===== config.mk =====
export PLATFORM = ihp-sg13g2
export DESIGN_NAME = pong_game_ctrl
export DESIGN_NICKNAME = d
export VERILOG_FILES = /design/src/rtl/pong_pkg.sv /design/src/rtl/pong_game_ctrl_paddle.sv /design/src/rtl/pong_game_ctrl.sv
export SDC_FILE = /design/constraint.sdc
export NUM_CORES = 1
export LEC_CHECK = 0
export BUFFER_PORTS_ARGS = -buffer_cell sg13g2_buf_1
export CELL_PAD_IN_SITES_DETAIL_PLACEMENT = 0
export CELL_PAD_IN_SITES_GLOBAL_PLACEMENT = 1
export CORE_MARGIN = 20
export CORE_UTILIZATION = 25
export DETAILED_ROUTE_END_ITERATION = 8
export PLACE_DENSITY_LB_ADDON = 0.3
export SYNTH_ARGS = -nofsm -noshare
export SYNTH_HDL_FRONTEND = slang
export SYNTH_SLANG_ARGS = --single-unit

===== constraint.sdc =====
create_clock -name clk50M -period 1.28 [get_ports clk50M]
set_input_delay 0.064 -clock clk50M [delete_from_list [all_inputs] [get_ports clk50M]]
set_output_delay 0.064 -clock clk50M [all_outputs]
set_load 0.005 [all_outputs]

===== src/rtl/pong_pkg.sv =====
// Shared types and screen/geometry constants for the Pong game controller.
// Geometry values are 11 bits wide so edge arithmetic never wraps before it is compared.
package pong_pkg;

    typedef enum logic [1:0] {
        IDLE,
        SERVE,
        PLAY,
        GAME_OVER
    } state_e;

    localparam logic [10:0] SCREEN_W     = 11'd640;
    localparam logic [10:0] SCREEN_H     = 11'd480;
    localparam logic [10:0] BALL_SIZE    = 11'd8;
    localparam logic [10:0] BALL_SPEED   = 11'd2;
    localparam logic [10:0] PADDLE_H     = 11'd64;
    localparam logic [10:0] PADDLE_W     = 11'd8;
    localparam logic [10:0] PADDLE_SPEED = 11'd4;
    localparam logic [10:0] P1_X         = 11'd16;
    localparam logic [10:0] P2_X         = 11'd616;
    localparam logic [10:0] PADDLE_Y_MAX = SCREEN_H - PADDLE_H;

    localparam int          SERVE_FRAMES = 60;
    localparam logic [5:0]  SERVE_LAST   = 6'(SERVE_FRAMES - 1);
    localparam logic [2:0]  WIN_SCORE    = 3'd7;

    localparam logic [9:0]  BALL_X0      = 10'd316;
    localparam logic [9:0]  BALL_Y0      = 10'd236;
    localparam logic [9:0]  PADDLE_Y0    = 10'd208;

endpackage


===== src/rtl/pong_game_ctrl_paddle.sv =====
// One paddle: moves PADDLE_SPEED per frame tick while enabled, clamped to the screen.
// Both or neither button pressed holds the paddle still.
module pong_paddle_ctrl
    import pong_pkg::*;
(
    input  logic       clk50M,
    input  logic       reset,
    input  logic       tick,
    input  logic       enable,
    input  logic       up,
    input  logic       down,
    output logic [9:0] y
);

    logic [9:0]  r_y;
    logic [10:0] w_y;
    logic [10:0] w_up;
    logic [10:0] w_dn;

    // Bit 10 of w_up flags an underflow below row 0.
    assign w_y  = {1'b0, r_y};
    assign w_up = w_y - PADDLE_SPEED;
    assign w_dn = w_y + PADDLE_SPEED;
    assign y    = r_y;

    always_ff @(posedge clk50M) begin
        if (reset) begin
            r_y <= PADDLE_Y0;
        end else if (tick && enable) begin
            if (up && !down) begin
                r_y <= w_up[10] ? 10'd0 : w_up[9:0];
            end else if (down && !up) begin
                r_y <= (w_dn > PADDLE_Y_MAX) ? PADDLE_Y_MAX[9:0] : w_dn[9:0];
            end
        end
    end

endmodule


===== src/rtl/pong_game_ctrl.sv =====
// Pong game sequencer: synchronises frame and button inputs, runs the ball/score FSM
// once per frame tick and drives positions back to the graphics block.
module pong_game_ctrl
    import pong_pkg::*;
(
    input  logic       clk50M,
    input  logic       reset,
    input  logic       endofframe,
    input  logic       start,
    input  logic       p1_up,
    input  logic       p1_down,
    input  logic       p2_up,
    input  logic       p2_down,
    output logic [9:0] ball_x,
    output logic [9:0] ball_y,
    output logic [9:0] paddle_one_y,
    output logic [9:0] paddle_two_y,
    output logic [2:0] score_one,
    output logic [2:0] score_two,
    output logic       game_over,
    output logic       winner,
    output state_e     o_dbg_state
);

    localparam logic [9:0] P1_HIT_X   = 10'(P1_X + PADDLE_W);
    localparam logic [9:0] P2_HIT_X   = 10'(P2_X - BALL_SIZE);
    localparam logic [9:0] BALL_Y_MAX = 10'(SCREEN_H - BALL_SIZE);
    localparam logic [9:0] STEP       = 10'(BALL_SPEED);

    logic       r_eof_s1, r_eof_s2, r_eof_prev;
    logic [4:0] r_btn_s1, r_btn_s2;
    state_e     r_state;
    logic [5:0] r_serve_cnt;
    logic [9:0] r_ball_x, r_ball_y;
    logic       r_dx_neg, r_dy_neg;
    logic [2:0] r_score_one, r_score_two;
    logic       r_game_over, r_winner;

    logic        w_tick, w_start, w_restart, w_paddle_rst, w_paddle_en;
    logic [10:0] w_x, w_y, w_p1, w_p2;
    logic        w_hit1, w_hit2, w_miss_l, w_miss_r;
    logic [9:0]  w_ny;
    logic        w_ndy_neg;
    logic [2:0]  w_s1_inc, w_s2_inc;

    always_ff @(posedge clk50M) begin
        if (reset) begin
            r_eof_s1   <= 1'b0;
            r_eof_s2   <= 1'b0;
            r_eof_prev <= 1'b0;
            r_btn_s1   <= '0;
            r_btn_s2   <= '0;
        end else begin
            r_eof_s1   <= endofframe;
            r_eof_s2   <= r_eof_s1;
            r_eof_prev <= r_eof_s2;
            r_btn_s1   <= {p2_down, p2_up, p1_down, p1_up, start};
            r_btn_s2   <= r_btn_s1;
        end
    end

    // Start is acted on between frames so a short button press is never lost.
    assign w_tick       = r_eof_s2 & ~r_eof_prev;
    assign w_start      = r_btn_s2[0];
    assign w_restart    = (r_state == GAME_OVER) && w_start;
    assign w_paddle_rst = reset | w_restart;
    assign w_paddle_en  = (r_state == SERVE) || (r_state == PLAY);

    pong_paddle_ctrl u_paddle_one (
        .clk50M (clk50M),
        .reset  (w_paddle_rst),
        .tick   (w_tick),
        .enable (w_paddle_en),
        .up     (r_btn_s2[1]),
        .down   (r_btn_s2[2]),
        .y      (paddle_one_y)
    );

    pong_paddle_ctrl u_paddle_two (
        .clk50M (clk50M),
        .reset  (w_paddle_rst),
        .tick   (w_tick),
        .enable (w_paddle_en),
        .up     (r_btn_s2[3]),
        .down   (r_btn_s2[4]),
        .y      (paddle_two_y)
    );

    assign w_x  = {1'b0, r_ball_x};
    assign w_y  = {1'b0, r_ball_y};
    assign w_p1 = {1'b0, paddle_one_y};
    assign w_p2 = {1'b0, paddle_two_y};

    assign w_hit1 = r_dx_neg && (w_x >= P1_X + PADDLE_W) && (w_x - BALL_SPEED <= P1_X + PADDLE_W)
                    && (w_y + BALL_SIZE > w_p1) && (w_y < w_p1 + PADDLE_H);
    assign w_hit2 = !r_dx_neg && (w_x + BALL_SIZE <= P2_X) && (w_x + BALL_SIZE + BALL_SPEED >= P2_X)
                    && (w_y + BALL_SIZE > w_p2) && (w_y < w_p2 + PADDLE_H);
    assign w_miss_l = r_dx_neg && (w_x < BALL_SPEED);
    assign w_miss_r = !r_dx_neg && (w_x + BALL_SIZE + BALL_SPEED > SCREEN_W);

    assign w_s1_inc = (r_score_one == WIN_SCORE) ? r_score_one : r_score_one + 3'd1;
    assign w_s2_inc = (r_score_two == WIN_SCORE) ? r_score_two : r_score_two + 3'd1;

    always_comb begin
        w_ny      = r_dy_neg ? r_ball_y - STEP : r_ball_y + STEP;
        w_ndy_neg = r_dy_neg;
        if (r_dy_neg && (w_y < BALL_SPEED)) begin
            w_ny      = 10'd0;
            w_ndy_neg = 1'b0;
        end else if (!r_dy_neg && (w_y + BALL_SIZE + BALL_SPEED > SCREEN_H)) begin
            w_ny      = BALL_Y_MAX;
            w_ndy_neg = 1'b1;
        end
    end

    always_ff @(posedge clk50M) begin
        if (reset) begin
            r_state     <= IDLE;
            r_serve_cnt <= '0;
            r_ball_x    <= BALL_X0;
            r_ball_y    <= BALL_Y0;
            r_dx_neg    <= 1'b0;
            r_dy_neg    <= 1'b0;
            r_score_one <= '0;
            r_score_two <= '0;
            r_game_over <= 1'b0;
            r_winner    <= 1'b0;
        end else begin
            case (r_state)
                IDLE: begin
                    if (w_start) begin
                        r_state     <= SERVE;
                        r_serve_cnt <= '0;
                    end
                end
                SERVE: begin
                    if (w_tick) begin
                        if (r_serve_cnt == SERVE_LAST) begin
                            r_state     <= PLAY;
                            r_serve_cnt <= '0;
                        end else begin
                            r_serve_cnt <= r_serve_cnt + 6'd1;
                        end
                    end
                end
                PLAY: begin
                    if (w_tick) begin
                        r_ball_y <= w_ny;
                        r_dy_neg <= w_ndy_neg;
                        if (w_hit1) begin
                            r_ball_x <= P1_HIT_X;
                            r_dx_neg <= 1'b0;
                        end else if (w_hit2) begin
                            r_ball_x <= P2_HIT_X;
                            r_dx_neg <= 1'b1;
                        end else if (w_miss_l || w_miss_r) begin
                            // A point recentres the ball; dy carries over, dx serves toward the loser.
                            r_ball_x    <= BALL_X0;
                            r_ball_y    <= BALL_Y0;
                            r_dy_neg    <= r_dy_neg;
                            r_dx_neg    <= w_miss_l;
                            r_serve_cnt <= '0;
                            if (w_miss_l) begin
                                r_score_two <= w_s2_inc;
                            end else begin
                                r_score_one <= w_s1_inc;
                            end
                            if ((w_miss_l ? w_s2_inc : w_s1_inc) == WIN_SCORE) begin
                                r_state     <= GAME_OVER;
                                r_game_over <= 1'b1;
                                r_winner    <= w_miss_l;
                            end else begin
                                r_state <= SERVE;
                            end
                        end else begin
                            r_ball_x <= r_dx_neg ? r_ball_x - STEP : r_ball_x + STEP;
                        end
                    end
                end
                GAME_OVER: begin
                    if (w_start) begin
                        r_state     <= SERVE;
                        r_serve_cnt <= '0;
                        r_score_one <= '0;
                        r_score_two <= '0;
                        r_ball_x    <= BALL_X0;
                        r_ball_y    <= BALL_Y0;
                        r_dx_neg    <= 1'b0;
                        r_game_over <= 1'b0;
                    end
                end
                default: r_state <= IDLE;
            endcase
        end
    end

    assign ball_x      = r_ball_x;
    assign ball_y      = r_ball_y;
    assign score_one   = r_score_one;
    assign score_two   = r_score_two;
    assign game_over   = r_game_over;
    assign winner      = r_winner;
    assign o_dbg_state = r_state;

endmodule


==> results of run 1 <==
==> flip-flops by register name (all words and copies together), names as in the netlist <==
signal          count
ball_y             10
ball_x              9
u_paddle_one.y      8
u_paddle_two.y      8
r_serve_cnt         6
r_btn_s1            5
r_btn_s2            5
score_one           3
score_two           3
o_dbg_state         2
game_over           1
r_dx_neg            1
r_dy_neg            1
r_eof_prev          1
r_eof_s1            1
r_eof_s2            1
winner              1
==> cell type report <==
type                       instances  area (sq um)
clock buffer                      18           757
clock inverter                    14          76.2
fill                            2462         23300
inverter                          34           194
multi-input combinational        528          5320
sequential                        66          3270
tie                               71           515
timing repair buffer             315          2770
==> per-layer routing <==
metal | GRT usage [%] | routed length (microns) | vias up | share of wire, %
Metal4 | 0.0323 | 450 | 0 | 1.9
Metal5 | 0 | 0 | - | 0
Metal2 | 14.6 | 12800 | 2478 | 55
Metal3 | 9.13 | 10100 | 79 | 43
Metal1 | - | - | 3076 | -
==> power by group <==
group	switching [mW]	internal [mW]	total [mW]
registers	0.00826	2.75	2.76
clock network	0.824	1.91	2.74
logic	0.107	0.0782	0.185
total	0.939	4.74	5.68
==> worst max-delay path, stage by stage (launching register included) <==
cell and delay, ps:
dfrbpq_2 200, buf_8 90, and4_1 180, buf_2 100, nand2_1 50, o21ai_1 90, a21oi_1 80, or4_1 210
nand4_1 60, buf_1 90, nand4_1 110, a21oi_1 70
==> layout by cell type, fill, tap and decap left out, types with 19 or more instances in the layout <==
master / n
inv_1: 43
buf_1: 234
nand3_1: 27
nor2_1: 50
nand2_1: 52
a21oi_1: 49
nor2b_1: 34
a221oi_1: 19
o21ai_1: 76
tiehi: 66
buf_2: 50
a22oi_1: 25
nand2b_1: 28
dfrbpq_1: 48
==> logic make-up after synthesis <==
kind of cell	Yosys count	synth area share (%)
mux	3	0.592
xor+xnor	19	3.00
other cells	2	0.158
compound gates	197	21.7
buf+inv	110	9.43
flops	66	35.1
simple gates	309	30.0
==> metrics by stage <==
step | total power [mW] | instance area [sq um]
floorplan | 2.88 | 9790
global placement | 2.94 | 11300
finish | 5.68 | 12900
CTS | 5.73 | 12500
detailed placement | 2.94 | 11300
global route | 5.86 | 12900
==> how the worst min path moves through the flow <==
stage	endpoint	startpoint	slack [ps]
6_report	o_dbg_state[1]$_SDFFE_PP0P_	reset	30
5_1_grt	o_dbg_state[1]$_SDFFE_PP0P_	reset	40
4_1_cts	o_dbg_state[1]$_SDFFE_PP0P_	reset	10
3_5_place_dp	r_btn_s1[1]$_SDFF_PP0_	p1_up	210
3_3_place_gp	r_btn_s1[1]$_SDFF_PP0_	p1_up	210
2_1_floorplan	r_btn_s1[0]$_SDFF_PP0_	start	150
==> what timing repair did <==
action / in CTS / in global routing
setup buffers: 15 / 26
hold endpoints to repair: 6 / 0
resized for setup: 57 / 53
pin swaps: 36 / 52
hold buffers: 6 / 0
setup endpoints to repair: 38 / 50
==> impl_metrics.toml, run 1 <==
[status]
outcome = "complete, but fails checks"
violations = "fanout limit, setup timing"

[timing]
totalNegativeSetupSlack_ps = -2400
final.setup.worst_slack_ps = -188
hold_violations = 0
drv_fanout = 1
max_slew.worst_pin.slew_ps = 222
min_period_ps = 1470
slew_headroom_pct = 91.1
clock.fmax_mhz = 681
maxSlewViolCount = 0
finalClockSkew_ps = 8.92
rsz0062_at_grt = "true"
finalCritPeriodShare_pct = 115
holdWs_ps = 30.9
setup_viol = 32

[placement]
dpl.hpwl_microns = 18500
io_buffers = 52
gp_routability_congestion = 0.484
place_ws_ps = -258
placed_cells = 973

[floorplanning]
fp.dieW_microns = 232
rows = 50
die_area_sq_mm = 0.0537
start_util_pct = 25.4
fp.coreArea_sq_mm = 0.0362
nWellTaps = 0
io-pin-count = 58
die_y_microns = 232

[worst_setup_path]
critPathCaptureType = "register"
r2r_slack_ps = -190
arrival_ps = 1640
crit_end = "ball_x[1]$_SDFFE_PP0P_"
crit_required_ps = 1450
reg2reg_from = "ball_y[3]$_SDFFE_PP1P_"
worstRegToRegCells = 11
worst-path-max-fanout = 8
path_class = "reg2reg"
start_kind = "register"
reg2reg_to = "ball_x[1]$_SDFFE_PP0P_"
worstSetupStartpoint = "ball_y[3]$_SDFFE_PP1P_"

[hold_path]
holdPathStages = 2
hold_path_class = "in2reg"

[synth]
avgSynthCellArea_sq_um = 13.0
seq_area_frac_synth_pct = 35.1
synth_flop_cell = "dfrbpq_1"
synth_top_area_share_pct = 35.1
synth-seq-cells = 66
synthCells = 706
ys_warn_count = 1
ys_top_cells_by_count = "o21ai_1 (76), dfrbpq_1 (66), a21oi_1 (62), nand2_1 (62), nor2_1 (61)"
synth_cell_types = 38
synth.most_common_cell = "o21ai_1"
netlist_area_sq_mm = 0.00920
synth_area_leader_cell = "dfrbpq_1"
synth_area_leaders = "dfrbpq_1 (35%), o21ai_1 (7.5%), a21oi_1 (6.1%), nand2_1 (4.9%), nor2_1 (4.8%)"

[layout]
area_growth_pct = 40.1
fin_util_pct = 35.6
diodes = 0
stdcell_count = 1046
drive_above_1_share_pct = 16.7
fin_nets = 1041

[power]
power_leakage_nw = 1500
powerDensity_mw_per_mm2 = 441
peakVddDrop_mv = 10.5

[route]
vias = 5633
dr.pass1.iters = 4
ant_nets = 0
routed_via_density = 5.39
drc = 0
wl_per_cell_microns = 22.4
routed_wl_microns = 23400
drtIter0Drc = 229

[grt]
grt_max_degree = 17
grt_pass1_wl_microns = 36500
grt-ovfl-total = 0
first_global_vias = 5736
antenna_found_initial = 0
track_usage_pct = 5.79

[clocking]
clock-root-buffer = "buf_8"
ctsLongestPathBuffers = 2
cts_buffers = 17
cts_tree = "built"
htree_num_levels = 4
clk_latency_ps = 300
cts.sinks = 66
clk_pin_slew_ps = 30

[job]
max_cap_viol_count = 0
No activity file was read; power rests on OpenSTA's default activity.
==> run 2: changes to the inputs <==
--- a/config.mk
+++ b/config.mk
@@ -11,6 +11,7 @@
 export CORE_MARGIN = 20
 export CORE_UTILIZATION = 25
 export DETAILED_ROUTE_END_ITERATION = 8
+export GPL_TIMING_DRIVEN = 0
 export PLACE_DENSITY_LB_ADDON = 0.3
 export SYNTH_ARGS = -nofsm -noshare
 export SYNTH_HDL_FRONTEND = slang
==> impl_metrics.toml, run 2 (synthesis results as in run 1) <==
[status]
outcome = "complete, but fails checks"
violations = "fanout limit, setup timing"

[layout]
diodes = 0
fin_nets = 1027
drive_above_1_share_pct = 21.6
largest_reg_flops = 10
n_fill_cell = 2451
stdcell_count = 1031
final_cell_mix = "buf_1 (194), o21ai_1 (76), tiehi (66)"
layout_commonest_cell = "buf_1"
area_growth_pct = 47.6
final_area_sq_mm = 0.0136

[clocking]
clock-root-buffer = "buf_8"
ctsLongestPathBuffers = 2
clk_pin_slew_ps = 30
clk_latency_ps = 300
htree_num_levels = 4
cts.sinks = 66
cts_buffers = 17
cts_tree = "built"

[power]
switching_share_pct = 16.8
power_switching_uw = 958
powerDensity_mw_per_mm2 = 420
finalPower_mw = 5.70
seqPwrFrac_pct = 48.4
power_leakage_nw = 1480
combPwrFrac_pct = 3.8
pwr-share-clk_pct = 47.9
peakVddDrop_mv = 12.2
power.internal_mw = 4.74

[grt]
grt_pass1_wl_microns = 39500
grt_max_degree = 17
antenna_found_initial = 0
grt-ovfl-total = 0
track_usage_pct = 6.37
first_global_vias = 5802

[timing]
hold_violations = 0
maxSlewViolCount = 0
finalClockSkew_ps = 4.14
drv_fanout = 1
min_period_ps = 1570
rsz0062_at_grt = "true"
max_slew.worst_pin.slew_ps = 487
slew_headroom_pct = 80.6
finalCritPeriodShare_pct = 123
setup_viol = 44
clock.fmax_mhz = 636
holdWs_ps = 126
final.setup.worst_slack_ps = -292

[floorplanning]
fp.coreArea_sq_mm = 0.0362
die_area_sq_mm = 0.0537
fp.dieW_microns = 232
io-pin-count = 58
nWellTaps = 0
rows = 50
start_util_pct = 25.4
die_y_microns = 232

[route]
wl_metal2_microns = 14100
routed_wl_microns = 26100
wl_metal3_microns = 11300
ant_nets = 0
highest-signal-layer = "Metal5"
routed_via_density = 5.65
vias = 5824
wl_per_cell_microns = 25.3
wl_metal4_microns = 600
drtIter0Drc = 253
dr.pass1.iters = 5
drc = 0

[job]
max_cap_viol_count = 0

[placement]
place_ws_ps = -832
dpl-instance-area_sq_mm = 0.0105
dpl.hpwl_microns = 18600
gp_routability_congestion = 0.483
io_buffers = 52
placed_cells = 868

[worst_setup_path]
start_kind = "register"
path_class = "reg2reg"
cp_common_cell = "buf_8"
cp_slowest_cell = "or4_1"
crit_required_ps = 1450
worstPathCellList = "buf_8, buf_16, buf_8, buf_8, a221oi_1, a21o_1, a221oi_1, or4_1, nand4_1, buf_1, nand4_1, a21oi_1"
arrival_ps = 1740
cpPeakStageDelay_ps = 210
critPathCaptureType = "register"
worst-path-max-fanout = 8

[hold_path]
hold_path_class = "in2reg"
-- run 2: what timing repair did --
action	4_1_cts	5_1_grt
hold endpoints to repair	6	0
setup buffers	121	58
hold buffers	6	0
gates resized for setup	196	56
setup endpoints to repair	52	53
pin swaps	86	68
-- run 2: area by class of cell --
type                    count  area (sq um)  area share [%]
plain buffers              51           622            4.58
clock buffers              17           749            5.52
clock inverters            14          76.2           0.561
inverters                  34           214            1.58
multi-input cells         528          5370            39.5
flip-flops and latches     66          3270            24.1
tie cells                  71           515            3.80
repair buffers            250          2760            20.4
-- run 2: layer usage --
metal / vias up / GRT usage, %
Metal5: - / 0
Metal4: 5 / 0
Metal3: 100 / 10.1
Metal2: 2659 / 16.1
Metal1: 3060 / -
-- run 2: path summary, 6_finish.rpt --
kind,end,slack (ps),start,depth (start not counted)
min,score_two[1]$_SDFFE_PP0P_,130,reset,4
max reg2reg,ball_x[1]$_SDFFE_PP0P_,-290,ball_y[4]$_SDFFE_PP0P_,12
max,ball_x[1]$_SDFFE_PP0P_,-290,ball_y[4]$_SDFFE_PP0P_,12
min reg2reg,r_btn_s2[0]$_SDFF_PP0_,260,r_btn_s1[0]$_SDFF_PP0_,1
-- run 2: critical path: cells and delay by family, from the launching register on --
| kind | cells | cell delay (ps) |
|---|---|---|
| compound gates | 4 | 440 |
| simple gates | 3 | 410 |
| buf+inv | 5 | 390 |
| flops | 1 | 190 |
-- run 2: power by group through the flow --
stage          combinational (mW)  clock (mW)  sequential [mW]
5_1_grt                     0.241        2.90             2.76
3_3_place_gp                0.153           0             2.77
6_report                    0.214        2.73             2.76
2_1_floorplan               0.110           0             2.77
4_1_cts                     0.210        2.80             2.76
3_5_place_dp                0.162           0             2.78
-- run 2: metrics by stage --
step / utilization [%] / TNS (ps)
detailed placement: 28.9 / -19980
global placement: 28.1 / -12620
floorplan: - / -476
CTS: 36.5 / -7070
global route: 37.5 / -10740
finish: 37.5 / -6430
==> run 3: changes to the inputs <==
--- a/config.mk
+++ b/config.mk
@@ -15,4 +15,5 @@
 export PLACE_DENSITY_LB_ADDON = 0.3
 export SYNTH_ARGS = -nofsm -noshare
 export SYNTH_HDL_FRONTEND = slang
+export SYNTH_HIERARCHICAL = 1
 export SYNTH_SLANG_ARGS = --single-unit
==> impl_metrics.toml, run 3 <==
[power]
finalPower_mw = 5.85
pwr-share-clk_pct = 46.8
power_leakage_nw = 1580
power_switching_mw = 1.02
powerDensity_mw_per_mm2 = 417
combPwrFrac_pct = 5.7
peakVddDrop_mv = 30.6
switching_share_pct = 17.4
power.internal_mw = 4.83
seqPwrFrac_pct = 47.6

[synth]
synth_flop_cell = "dfrbpq_1"
avgSynthCellArea_sq_um = 13.0
netlist_area_sq_mm = 0.00984
ys_top_cells_by_count = "o21ai_1 (80), a21oi_1 (74), nor2_1 (71), dfrbpq_1 (66), nand2_1 (60)"
synth_area_leader_cell = "dfrbpq_1"
synth_top_area_share_pct = 32.9
synth_cell_types = 42
synthCells = 755
synth.most_common_cell = "o21ai_1"
synth-seq-cells = 66
ys_warn_count = 5
seq_area_frac_synth_pct = 32.9
synth_area_leaders = "dfrbpq_1 (33%), o21ai_1 (7.4%), a21oi_1 (6.8%), nor2_1 (5.2%), nand2_1 (4.4%)"

[floorplanning]
rows = 51
fp.dieW_microns = 238
die_y_microns = 238
start_util_pct = 25.8
die_area_sq_mm = 0.0568
io-pin-count = 58
nWellTaps = 0
fp.coreArea_sq_mm = 0.0382

[grt]
track_usage_pct = 6.12
grt_max_degree = 17
grt-ovfl-total = 0
first_global_vias = 6128
antenna_found_initial = 0
grt_pass1_wl_microns = 40600

[clocking]
clk_latency_ps = 300
cts_buffers = 17
htree_num_levels = 4
cts_tree = "built"
cts.sinks = 66
ctsLongestPathBuffers = 2
clk_pin_slew_ps = 30
clock-root-buffer = "buf_8"

[route]
vias = 6156
routed_via_density = 5.68
drtIter0Drc = 282
drc = 0
wl_per_cell_microns = 24.5
dr.pass1.iters = 4
routed_wl_microns = 26500
ant_nets = 0

[timing]
hold_violations = 0
max_slew.worst_pin.slew_ps = 255
maxSlewViolCount = 0
final.setup.worst_slack_ps = -373
clock.fmax_mhz = 605
finalCritPeriodShare_pct = 129
finalClockSkew_ps = 4.68
rsz0062_at_grt = "true"
slew_headroom_pct = 89.8
setup_viol = 34
drv_fanout = 1
totalNegativeSetupSlack_ps = -5400
min_period_ps = 1650

[worst_setup_path]
worst-path-max-fanout = 8
cp_common_cell = "o21ai_1"
critPathCaptureType = "register"
arrival_ps = 1820
cp_slowest_cell = "dfrbpq_1"
path_class = "reg2reg"
crit_required_ps = 1450
start_kind = "register"
cpPeakStageDelay_ps = 180
worstPathCellList = "buf_4, buf_1, buf_2, nand2_1, xnor2_1, a221oi_1, o21ai_1, a21oi_1, or4_1, nand4_1, o21ai_1"

[job]
max_cap_viol_count = 0

[placement]
gp_routability_congestion = 0.508
io_buffers = 51
dpl.hpwl_microns = 19700

[layout]
diodes = 0
multi_input_area_sq_mm = 0.00601
drive_above_1_share_pct = 21.5
area_growth_pct = 42.7
layout_commonest_cell = "buf_1"
n_fill_cell = 2584
largest_reg_flops = 10
regArea_sq_mm = 0.00327
final_cell_mix = "buf_1 (183), o21ai_1 (80), tiehi (66)"
fin_nets = 1079

[status]
outcome = "complete, but fails checks"
violations = "fanout limit, setup timing"

[hold_path]
hold_path_class = "reg2reg"
run 3: cell count changes after synthesis, sizes merged, moves of 4 or more:
cell   change
nor2b      +5
buf       -20
inv        +6
or3        +4
o21ai      +4
nor4       +5
and2       +5
nor2       +8
nor3      +19
or4        -4
a21oi     +14
a22oi      -4
run 3: worst paths after layout:
| kind | from | endpoint | slack (ps) | cells after the start |
|---|---|---|---|---|
| worst min-delay path | r_btn_s1[3]$_SDFF_PP0_ | r_btn_s2[3]$_SDFF_PP0_ | 260 | 1 |
| worst min register to register | r_btn_s1[3]$_SDFF_PP0_ | r_btn_s2[3]$_SDFF_PP0_ | 260 | 1 |
| worst max register to register | u_paddle_two/y[6]$_SDFFE_PP1P_ | ball_x[1]$_SDFFE_PP0P_ | -370 | 11 |
| worst max-delay path | u_paddle_two/y[6]$_SDFFE_PP1P_ | ball_x[1]$_SDFFE_PP0P_ | -370 | 11 |
run 3: what timing repair did:
item | 4_1_cts | 5_1_grt
gates cloned | 0 | 0
endpoints found under the setup margin | 53 | 51
hold endpoints to repair | 7 | 0
pin swaps | 66 | 53
resized for setup | 158 | 63
setup buffers | 97 | 43
hold buffers | 7 | 0
run 3: layer usage:
metal   wire, microns  up-vias  track usage, %
Metal1              -     3265               -
Metal4            500        3               0
Metal3          12600       90            10.5
Metal2          13400     2798            14.4
Metal5             27        -               0
run 3: final cells by class:
| type | count | area share (%) |
|---|---|---|
| inverters | 40 | 1.77 |
| tie cells | 71 | 3.67 |
| plain buffers | 45 | 4.86 |
| flip-flops and latches | 66 | 23.3 |
| clock buffers | 17 | 5.34 |
| multi-input cells | 587 | 42.8 |
| clock inverters | 14 | 0.543 |
| repair buffers | 243 | 17.8 |
run 3: logic make-up after synthesis:
group	after synthesis	share of synthesized area [%]
simple gates	352	32.2
compound gates	213	21.9
buf+inv	96	9.26
flops	66	32.9
xor+xnor	18	2.66
other cells	6	0.443
mux	4	0.756
run 3: critical path, delay by kind of cell (launching register included):
family / cells / cell delay (ps)
AOI/OAI and AO/OA: 4 / 530
buffers and inverters: 3 / 340
and+or+nand+nor: 3 / 340
DFF: 1 / 180
xor gates and xnor gates: 1 / 120
run 3: through the flow:
step                utilization [%]  std cells  instance area [sq um]  worst slack, ps  hold WS, ps
floorplan                         -        820                  10400             -233          154
global placement               28.1        871                  10700             -527          213
detailed placement             29.1        925                  11100             -696          213
CTS                            35.4       1053                  13500             -394          252
global route                   36.7       1083                  14000             -487          253
finish                         36.7       1083                  14000             -373          255
run 3: power groups by stage:
stage / Clock (mW) / Combinational [mW] / Sequential, mW
floorplan: 0 / 0.191 / 2.80
global placement: 0 / 0.245 / 2.80
detailed placement: 0 / 0.260 / 2.80
CTS: 2.81 / 0.299 / 2.78
global route: 2.92 / 0.365 / 2.78
finish: 2.74 / 0.332 / 2.78
